### src/rtl/rv_trap_ctrl_pkg.sv
// Shared types and constants for the trap/return sequencer.
package rv_trap_ctrl_pkg;

    // Sequencer states
    typedef enum logic [1:0] {
        StIdle,
        StCsrUpd,
        StWait,
        StRedirect
    } trap_state_t;

    // Machine-mode trap causes reported on o_mcause
    localparam logic [31:0] TrapCauseEbreak = 32'd3;
    localparam logic [31:0] TrapCauseEcallM = 32'd11;

    // Redirect targets are always word-aligned
    function automatic logic [31:0] word_align(input logic [31:0] addr);
        return {addr[31:2], 2'b00};
    endfunction

endpackage

### src/rtl/rv_trap_ctrl.sv
// Trap/return sequencer sitting after rv_csr.
// EBREAK (and ECALL when TRAP_ECALL_EN is defined) pulse rv_csr, wait CSR_LATENCY cycles
// for the trap vector, then redirect fetch. MRET redirects straight to the return address.
// Upstream is stalled from the event cycle until the redirect handshake completes.
module rv_trap_ctrl
    import rv_trap_ctrl_pkg::*;
#(
    parameter int unsigned CSR_LATENCY = 2
) (
    input  logic        i_clk,
    input  logic        i_reset_n,
    input  logic        i_valid,
    input  logic        i_ebreak,
    input  logic        i_ecall,
    input  logic        i_mret,
    input  logic [31:0] i_pc,
    input  logic [31:0] i_trap_pc,
    input  logic [31:0] i_ret_addr,
    input  logic        i_redirect_ready,
    output logic        o_csr_ebreak,
    output logic [31:0] o_csr_pc,
    output logic [31:0] o_mcause,
    output logic        o_stall,
    output logic        o_redirect_valid,
    output logic [31:0] o_redirect_pc,
    output logic        o_flush
);

    localparam int unsigned CntW = $clog2(CSR_LATENCY + 1);

    trap_state_t       state_q, state_d;
    logic [CntW-1:0]   cnt_q, cnt_d;
    logic [31:0]       csr_pc_q, csr_pc_d;
    logic [31:0]       mcause_q, mcause_d;
    logic [31:0]       redirect_pc_q, redirect_pc_d;

    logic              ecall_hit;
    logic              trap_hit;
    logic              ret_hit;

`ifdef TRAP_ECALL_EN
    assign ecall_hit = i_ecall;
`else
    // ECALL retires as a plain instruction in this build
    assign ecall_hit = 1'b0;
    logic unused_ecall;
    assign unused_ecall = i_ecall;
`endif

    // Low address bits are dropped by word alignment
    logic unused_addr_lsbs;
    assign unused_addr_lsbs = ^{i_trap_pc[1:0], i_ret_addr[1:0]};

    assign trap_hit = i_valid & (i_ebreak | ecall_hit);
    assign ret_hit  = i_valid & i_mret;

    // Next-state, capture and output decode
    always_comb begin
        state_d          = state_q;
        cnt_d            = cnt_q;
        csr_pc_d         = csr_pc_q;
        mcause_d         = mcause_q;
        redirect_pc_d    = redirect_pc_q;
        o_stall          = 1'b0;
        o_csr_ebreak     = 1'b0;
        o_redirect_valid = 1'b0;
        o_flush          = 1'b0;

        case (state_q)
            StIdle: begin
                // Traps win over MRET when both are flagged
                if (trap_hit) begin
                    o_stall  = 1'b1;
                    csr_pc_d = i_pc;
                    mcause_d = i_ebreak ? TrapCauseEbreak : TrapCauseEcallM;
                    state_d  = StCsrUpd;
                end else if (ret_hit) begin
                    o_stall       = 1'b1;
                    redirect_pc_d = word_align(i_ret_addr);
                    state_d       = StRedirect;
                end
            end
            StCsrUpd: begin
                o_stall      = 1'b1;
                o_csr_ebreak = 1'b1;
                cnt_d        = CntW'(CSR_LATENCY);
                state_d      = StWait;
            end
            StWait: begin
                o_stall = 1'b1;
                cnt_d   = cnt_q - CntW'(1);
                // i_trap_pc becomes valid in the cycle the count reaches one
                if (cnt_q == CntW'(1)) begin
                    redirect_pc_d = word_align(i_trap_pc);
                    state_d       = StRedirect;
                end
            end
            StRedirect: begin
                o_stall          = 1'b1;
                o_redirect_valid = 1'b1;
                if (i_redirect_ready) begin
                    o_flush = 1'b1;
                    state_d = StIdle;
                end
            end
            default: begin
                state_d = StIdle;
            end
        endcase
    end

    // State, latency counter and capture registers
    always_ff @(posedge i_clk or negedge i_reset_n) begin
        if (!i_reset_n) begin
            state_q       <= StIdle;
            cnt_q         <= '0;
            csr_pc_q      <= 32'h0;
            mcause_q      <= 32'h0;
            redirect_pc_q <= 32'h0;
        end else begin
            state_q       <= state_d;
            cnt_q         <= cnt_d;
            csr_pc_q      <= csr_pc_d;
            mcause_q      <= mcause_d;
            redirect_pc_q <= redirect_pc_d;
        end
    end

    assign o_csr_pc      = csr_pc_q;
    assign o_mcause      = mcause_q;
    assign o_redirect_pc = redirect_pc_q;

endmodule

### config.mk
export PLATFORM = ihp-sg13g2
export DESIGN_NAME = rv_trap_ctrl
export DESIGN_NICKNAME = d
export VERILOG_FILES = /design/src/rtl/rv_trap_ctrl_pkg.sv /design/src/rtl/rv_trap_ctrl.sv
export SDC_FILE = /design/constraint.sdc
export NUM_CORES = 1
export LEC_CHECK = 0
export ABC_AREA = 1
export BUFFER_PORTS_ARGS = -buffer_cell sg13g2_buf_4
export CAP_MARGIN = 30
export CORE_UTILIZATION = 46
export DETAILED_ROUTE_END_ITERATION = 12
export HOLD_SLACK_MARGIN = 0.12
export PLACE_DENSITY = 0.84
export SETUP_SLACK_MARGIN = 0.3
export SYNTH_ARGS = -nofsm -noshare
export SYNTH_HDL_FRONTEND = slang
export SYNTH_SLANG_ARGS = --single-unit
### constraint.sdc
create_clock -name i_clk -period 0.9 [get_ports i_clk]
set_input_delay 0.18 -clock i_clk [delete_from_list [all_inputs] [get_ports i_clk]]
set_output_delay 0.18 -clock i_clk [all_outputs]
set_load 0.01 [all_outputs]
==> results of run 1 <==
[repair_timing]
item / CTS / global route
setup buffers: 73 / 33
hold buffers: 35 / 1
setup endpoints to repair: 137 / 137
pin swaps: 7 / 6
endpoints found under the hold margin: 61 / 14
resized for setup: 157 / 21
[cell families after synthesis]
logic type             count (synthesis)  share of synthesized area, %
muxes                                 32                          9.54
other                                  1                         0.119
buffers and inverters                 60                          7.84
AOI/OAI and AO/OA                      5                         0.805
and+or+nand+nor                      207                          26.9
DFF                                   68                          54.8
[stage by stage]
stage / hold slack [ps] / total power [W] / setup WS, ps
final: 105 / 0.0199 / -358
after global routing: 92.5 / 0.0205 / -396
after CTS: 93.5 / 0.0176 / -205
after detailed placement: 279 / 0.0125 / -96.9
after global placement: 268 / 0.0123 / -73.4
after floorplan: 263 / 0.00927 / 92.8
[area by class of cell]
type / count / share of cell area [%]
clock inverters: 12 / 0.545
flip-flops and latches: 68 / 28.7
multi-input cells: 244 / 19.5
inverters: 6 / 0.348
repair buffers: 374 / 45.6
clock buffers: 20 / 3.45
tie cells: 31 / 1.88
[per-layer routing]
metal	track usage (%)	routed length, µm	up-vias
Metal5	0	68	-
Metal4	2.93	4050	22
Metal3	22.7	12600	484
Metal2	40.4	14400	2285
Metal1	-	-	1954
[where the power goes]
part	total, W	switching [W]	internal, W
logic	0.00998	0.00444	0.00553
clock network	0.00255	0.00113	0.00142
registers	0.00732	0.000987	0.00634
total	0.0199	0.00656	0.0133
[state kept, by name (all words and copies together), names as in the netlist]
name and cells:
cnt_q 2, o_csr_pc 32, o_mcause 2, o_redirect_pc 30, state_q 2
[cells in the final DEF (no fill, tap or decap), types with 2 or more instances in the layout]
cell and n:
buf_1 122, nand2_1 118, buf_4 109, buf_8 105, dfrbpq_2 63, nand3_1 62
dlygate4sd3_1 36, mux2_1 32, tielo 31, buf_2 18, inv_1 15, nand2_2 10
nor2_2 9, dfrbpq_1 5, buf_16 4, nor2_1 3, inv_2 2, nand2b_1 2
a21oi_1 2
[final timing paths]
| path | from | to | cells past startpoint |
|---|---|---|---|
| max in group asynchronous | i_reset_n | o_csr_pc[17] | 3 |
| worst min register to register | o_redirect_pc[29] | o_redirect_pc[29] | 2 |
| worst max register to register | cnt_q[0] | o_redirect_pc[7] | 8 |
| worst max-delay path | cnt_q[0] | o_redirect_pc[7] | 8 |
| min in group asynchronous | i_reset_n | o_redirect_pc[11] | 2 |
| worst min-delay path | i_ret_addr[22] | o_redirect_pc[22] | 5 |
[tightest hold or removal path: cells and delay by family]
family | cells | cell delay, ps
AND/OR/NAND/NOR | 4 | 190
buffers and inverters | 1 | 60
==> results_dict.tcl, run 1 <==
set metrics [dict create \
    synth_seq_cells 68 \
    yosys_warnings 1 \
    min_path_type "input port to flip-flop" \
    die_w_um 150 \
    cp-start-kind "flip-flop" \
    final_area_um2 12000 \
    setup-tns-final_ps -14530 \
    gr-total-overflow 0 \
    path_cells "inv_1 > nor2_1 > nor2_2 > nor2_2 > buf_8 > buf_4 > nand3_1 > nand2_1" \
    drv_fanout 1 \
    numPortBuffers 166 \
    clockBufferDepth 2 \
    nNetsFinal 845 \
    status "finished, violations left" \
    post-route-period-util_pct 140 \
    rsz0062_at_grt "yes" \
    hpwl_um 13200 \
    cts_buffers 17 \
    ir_drop_mv 27.3 \
    grt_max_degree 17 \
    rows 30 \
    post_synth.cell_area_avg_um2 16.3 \
    cp_common_cell "nor2_2" \
    grt_pass1_vias 4378 \
    initial_utilization_pct 46.8 \
    num_vias 4745 \
    path_max_fanout 7 \
    synth.area.top_cells "dfrbpq_1, nand2_1, mux2_1" \
    multi_input_area_um2 2330 \
    crit_family "simple AND/OR/NAND/NOR gates" \
    cts_sinks 68 \
    core_um2 13000 \
    clk_latency_ps 350 \
    regArea_um2 3450 \
    drive_gt1_share_pct 42.8 \
    synth_most_common_cell "nand2_1" \
    maxSlewViolCount 0 \
    netlist.area_leader.share_pct 54.8 \
    vias_per_cell 6.28 \
    synth_area_um2 6080 \
    leakagePower_nw 246 \
    avgRoutedWirePerCell_um 41.2 \
    cp-end-kind "flip-flop" \
    htree_levels 4 \
    worst_pin_slew_ps 308 \
    synth-seq-area-share_pct 54.8 \
    cp_slowest_cell "dfrbpq_1" \
    first_pass_iters 5 \
    crit_type "flip-flop to flip-flop" \
    antenna_found_initial 0 \
    dp.cells 581 \
    finalHoldViolCount 0 \
    drt_iter0_drc 582 \
    tap-cell-count 0 \
    clock_skew_ps 8.58 \
    synth_commonest_cells "nand2_1, dfrbpq_1, nand3_1" \
    cp.arrival_ps 1470 \
    drc 0 \
    fin_crit_ps 1260 \
    ios 203 \
    critPathRequiredTime_ps 1120 \
    r2r_setup_slack_ps -360 \
    synth_cells 373 \
    cp.buffers_inverters 3 \
    power_density_nw_per_um2 1660 \
    max_stage_delay_ps 210 \
    grt_first_pass_wirelength_um 37900 \
    yosysTopAreaCell "dfrbpq_1" \
    cts_tree "built" \
    max_freq_mhz 795 \
    place_area_um2 9050 \
    worst_slack_ps -358 \
    synth_cell_types 20 \
    dieArea_um2 22500 \
    finalSetupViolCount 71 \
    diodes 0 \
    antenna_left 0 \
    place_congestion 0.572 \
    stdcell_count 755 \
    syn_to_final_growth_pct 97.0 \
    drv_cap 0 \
    wl_um 31100 \
    clkSlewWorstSetupHoldPaths_ps 40 \
    die_y_um 150 \
    fillerInstances 263 \
    violations "max-fanout violations, negative setup slack" \
    ys.flop_type "dfrbpq_1" \
    utilization_pct 92.1 \
    grtUsageTotal_pct 15.9 \
    root_buffer "buf_4" \
    relSlewSlack_pct 87.7 \
]
Note: power is estimated with default switching activity, not from simulation.
==> run 2: changes to the inputs <==
TNS_END_PERCENT = 20   (was unset)
clock period = 1.18 ns   (was 0.9 ns; I/O delays follow)
==> run 2 against run 1 <==
The run ends with max-fanout violations unresolved. Non-clock buffer count shrank 92. Clock-buffer cell count shrank 3. Worst hold slack gained 53 ps. Critical path type is now flip-flop to output pin.
==> results_dict.tcl, run 2 (synthesis results as in run 1) <==
set metrics [dict create \
    path_max_fanout 5 \
    power_density_nw_per_um2 1240 \
    ir_drop_mv 32.2 \
    drc 0 \
    status "finished, violations left" \
    first_pass_iters 4 \
    cp_slowest_cell "dfrbpq_2" \
    htree_levels 4 \
    die_y_um 150 \
    dieArea_um2 22500 \
    use_metal3_pct 15.8 \
    hpwl_um 13100 \
    total_power_w 0.0139 \
    regArea_um2 3450 \
    use_metal4_pct 0.102 \
    relSlewSlack_pct 89.6 \
    drv_fanout 1 \
    dp.cells 568 \
    grt_first_pass_wirelength_um 27400 \
    drv_cap 0 \
    antenna_left 0 \
    clkSlewWorstSetupHoldPaths_ps 30 \
    dr_wl_metal3_um 8690 \
    die_w_um 150 \
    rows 30 \
    syn_to_final_growth_pct 84.0 \
    tap-cell-count 0 \
    gr-total-overflow 0 \
    initial_utilization_pct 46.8 \
    crit_family "buffers and inverters" \
    vias_per_cell 5.74 \
    wl_metal4_um 1610 \
    utilization_pct 86.0 \
    cp_common_cell "buf_2" \
    path_cells "buf_2 > nand2_2 > buf_2 > inv_2 > buf_8" \
    drt_iter0_drc 303 \
    crit_type "flip-flop to output pin" \
    ios 203 \
    clock_skew_ps 6.72 \
    place_congestion 0.581 \
    final_common_cell "nand2_1" \
    clk_latency_ps 330 \
    antenna_found_initial 0 \
    mostFrequentLayoutCells "nand2_1, buf_8, buf_4" \
    diodes 0 \
    rsz0062_at_grt "yes" \
    finalHoldViolCount 0 \
    leakagePower_nw 277 \
    root_buffer "buf_4" \
    drive_gt1_share_pct 48.8 \
    cts_tree "built" \
    num_vias 3789 \
    violations "max-fanout violations" \
    post-route-period-util_pct 98.9 \
    grt_pass1_vias 3557 \
    multi_input_area_um2 2340 \
    critPathRequiredTime_ps 940 \
    core_um2 13000 \
    min_path_type "input port to flip-flop" \
    stdcell_count 660 \
    worst_pin_slew_ps 261 \
    max_stage_delay_ps 220 \
    cp.buffers_inverters 4 \
    grtUsageTotal_pct 11.2 \
    fin_crit_ps 1170 \
    cts_buffers 17 \
    maxSlewViolCount 0 \
    largest_register_ffs 32 \
    fillerInstances 348 \
    numPortBuffers 166 \
    clockBufferDepth 2 \
    max_freq_mhz 857 \
    grt_max_degree 17 \
    cts_sinks 68 \
    nNetsFinal 753 \
    cp-end-kind "output pin" \
    cp.arrival_ps 930 \
    metal2_usage_pct 30.4 \
    wl_um 22500 \
    cp-start-kind "flip-flop" \
    top_usage_layer "Metal2" \
    metal2Wirelength_um 12200 \
    avgRoutedWirePerCell_um 34.1 \
    finalSetupViolCount 0 \
]
run 2: where the power goes:
group	internal, W	switching, W
Clock	0.00105	0.000754
Sequential	0.00484	0.000680
Combinational	0.00401	0.00252
Total	0.00990	0.00396
run 2: worst paths after layout:
| path | cells past startpoint | endpoint | startpoint | slack [ps] |
|---|---|---|---|---|
| worst min register to register | 2 | o_redirect_pc[13] | o_redirect_pc[13] | 300 |
| worst max-delay path | 5 | o_redirect_valid | state_q[0] | 10 |
| worst max register to register | 7 | o_redirect_pc[8] | state_q[0] | 40 |
| max in group asynchronous | 4 | state_q[0] | i_reset_n | 300 |
| worst min-delay path | 5 | o_redirect_pc[28] | i_ret_addr[28] | 160 |
| min in group asynchronous | 2 | o_csr_pc[20] | i_reset_n | 530 |
run 2: metal layers:
layer,vias up,part of all wire [%]
Metal1,1775,-
Metal2,1830,54
Metal3,182,39
Metal4,2,7.2
Metal5,-,0.085
run 2: worst register-to-register path, delay by kind of cell, from the launching register on:
kind | cells | stage delay [ps]
and+or+nand+nor | 4 | 440
buffers and inverters | 3 | 360
DFF | 1 | 210
run 2: repair_timing:
item / in CTS / in global routing
pin swaps: 10 / 16
hold buffers: 33 / 0
gates resized for setup: 50 / 170
hold endpoints to repair: 35 / 0
setup endpoints to repair: 72 / 142
setup buffers: 20 / 10
run 2: final cells by class:
type	instances	share of cell area [%]
clock buffers	17	3.50
clock inverters	12	0.584
inverters	6	0.373
multi-input cells	244	20.9
flip-flops and latches	68	30.8
tie cells	31	2.01
repair buffers	282	41.8
run 2: metrics by stage:
stage | hold slack [ps] | setup WS [ps] | instance area (µm²) | setup TNS [ps]
after floorplan | 263 | 341 | 6300 | 0
after global placement | 271 | 75.3 | 8730 | 0
after detailed placement | 271 | 39.4 | 8730 | 0
after CTS | 138 | 69.6 | 10100 | 0
after global routing | 152 | -85.1 | 11200 | -376
final | 158 | 13.2 | 11200 | 0
==> run 3: changes to the inputs <==
CORE_UTILIZATION = 47   (was 46)
CTS_BUF_LIST = sg13g2_buf_4 sg13g2_buf_8   (was unset)
PLACE_DENSITY = 0.86   (was 0.84)
RECOVER_POWER = 100   (was unset)
REMOVE_ABC_BUFFERS = 1   (was unset)
==> run 3 against run 2 <==
The flow finishes with violations (max-fanout violations, negative setup slack). Worst hold slack better by 4.9 ps. Design area up 0.39%. First-iteration DRC count up 28%. Critical endpoint is now o_redirect_pc[13]. Highest routed layer unchanged.
==> results_dict.tcl, run 3 (synthesis results as in run 1) <==
set metrics [dict create \
    status "finished, violations left" \
    violations "max-fanout violations, negative setup slack" \
    relSlewSlack_pct 90.6 \
    vias_per_cell 5.91 \
    switching_power_w 0.00399 \
    power.share.sequential_pct 39.8 \
    antenna_found_initial 0 \
    maxSlewViolCount 0 \
    drive_gt1_share_pct 46.9 \
    crit_type "flip-flop to flip-flop" \
    wl_um 22700 \
    cp.arrival_ps 1410 \
    worst_slack_ps -20.2 \
    place_congestion 0.584 \
    clockBufferDepth 2 \
    p_clk_share_pct 12.9 \
    rows 29 \
    finalHoldViolCount 0 \
    post-route-period-util_pct 102 \
    path_depth 11 \
    clk_latency_ps 330 \
    drc 0 \
    stdcell_count 663 \
    path_max_fanout 8 \
    ios 203 \
    syn_to_final_growth_pct 84.7 \
    cp-start-kind "flip-flop" \
    grt_first_pass_wirelength_um 27400 \
    die_y_um 149 \
    utilization_pct 90.5 \
    numPortBuffers 166 \
    clkSlewWorstSetupHoldPaths_ps 30 \
    grt_pass1_vias 3538 \
    r2r_end "o_redirect_pc[13]" \
    worstReg2RegStart "state_q[1]" \
    min_path_type "input port to flip-flop" \
    clock_skew_ps 4.18 \
    cp-endpoint "o_redirect_pc[13]" \
    comb_power_share_pct 47.3 \
    cp_common_cell "nand2_1" \
    cp.buffers_inverters 6 \
    cp-end-kind "flip-flop" \
    drv_fanout 1 \
    max_freq_mhz 833 \
    wl_metal4_um 1810 \
    grtUsageTotal_pct 11.5 \
    gr-total-overflow 0 \
    swShare_pct 29.0 \
    finalSetupViolCount 7 \
    crit_family "buffers and inverters" \
    first_pass_iters 5 \
    fin_crit_ps 1200 \
    htree_levels 4 \
    r2r_cells 11 \
    critPathRequiredTime_ps 1390 \
    cp_slowest_cell "dfrbpq_2" \
    cts_tree "built" \
    setup.worst_path.start "state_q[1]" \
    holdWs_ps 163 \
    avgRoutedWirePerCell_um 34.3 \
    multi_input_area_um2 2330 \
    leakagePower_nw 236 \
    num_vias 3921 \
    rsz0062_at_grt "yes" \
    antenna_left 0 \
    largest_register_ffs 32 \
    path_cells "buf_1 > buf_8 > nand2_2 > buf_2 > buf_8 > buf_16 > buf_16 > nand2_1 > nand2_1 > nand3_1 > nand2_1" \
    die_w_um 149 \
    root_buffer "buf_4" \
    core_um2 12400 \
    cts_sinks 68 \
    fillerInstances 310 \
    worst_pin_slew_ps 237 \
    tap-cell-count 0 \
    dieArea_um2 22100 \
    power_density_nw_per_um2 1230 \
    final_common_cell "nand2_1" \
    mostFrequentLayoutCells "nand2_1, buf_4, buf_8" \
    ir_drop_mv 14.7 \
    grt_max_degree 17 \
    dp.cells 574 \
    drt_iter0_drc 388 \
    cts_buffers 17 \
    metal2Wirelength_um 13300 \
    max_stage_delay_ps 230 \
    final_area_um2 11200 \
    dr_wl_metal3_um 7590 \
    total_power_w 0.0138 \
    regArea_um2 3450 \
    r2r_setup_slack_ps -20 \
    intPower_w 0.00980 \
    place_area_um2 8820 \
    initial_utilization_pct 49.0 \
    diodes 0 \
    hpwl_um 13500 \
    nNetsFinal 756 \
    drv_cap 0 \
]
-- run 3: changes by cell type in the layout (fill, tap and decap cells not counted), sizes merged --
| cell | before | now |
|---|---|---|
| buf | 266 | 268 |
| dlygate4sd3 | 33 | 34 |
-- run 3: per-layer routing --
metal   share of wire (%)  global-route usage [%]  up-vias
Metal5              0.053                       0        -
Metal3                 33                    15.0      250
Metal4                8.0                       0        2
Metal1                  -                       -     1781
Metal2                 59                    33.1     1888
-- run 3: cell type report --
cell class,instances,area share (%)
Timing Repair Buffer,285,42.2
Sequential cell,68,30.7
Multi-Input combinational cell,244,20.7
Inverter,6,0.307
Tie cell,31,2.00
Clock inverter,12,0.581
Clock buffer,17,3.49
-- run 3: power by group through the flow --
stage | clock (W) | sequential [W] | combinational, W
3_3_place_gp | 0 | 0.00504 | 0.00408
6_report | 0.00177 | 0.00549 | 0.00652
5_1_grt | 0.00188 | 0.00556 | 0.00692
2_1_floorplan | 0 | 0.00521 | 0.00151
3_5_place_dp | 0 | 0.00508 | 0.00420
4_1_cts | 0.00174 | 0.00506 | 0.00501
-- run 3: how the worst min path moves through the flow --
stage,startpoint,endpoint,slack (ps),cells after the start
after global routing,i_ret_addr[10],o_redirect_pc[10],160,5
final,i_ret_addr[10],o_redirect_pc[10],160,5
after global placement,cnt_q[1],cnt_q[1],270,1
after floorplan,cnt_q[1],cnt_q[1],260,1
after CTS,i_ret_addr[15],o_redirect_pc[15],140,5
after detailed placement,o_redirect_pc[6],o_redirect_pc[6],280,2
-- run 3: repair_timing --
item,4_1_cts,5_1_grt
hold endpoints to repair,34,0
pin swaps,10,11
setup buffers,20,6
endpoints found under the setup margin,68,130
resized for setup,50,165
hold buffers,34,0
-- run 3: worst min-delay path, delay by kind of cell --
family / cells / cell delay [ps]
buffers and inverters: 1 / 60
AND/OR/NAND/NOR: 4 / 160
-- run 3: metrics by stage --
step / setup TNS (ps) / setup slack (ps)
after floorplan: -20110 / -545
final: -67.7 / -20.2
after CTS: 0 / 56.5
after detailed placement: 0 / 54.9
after global placement: 0 / 96.5
after global routing: -1110 / -124
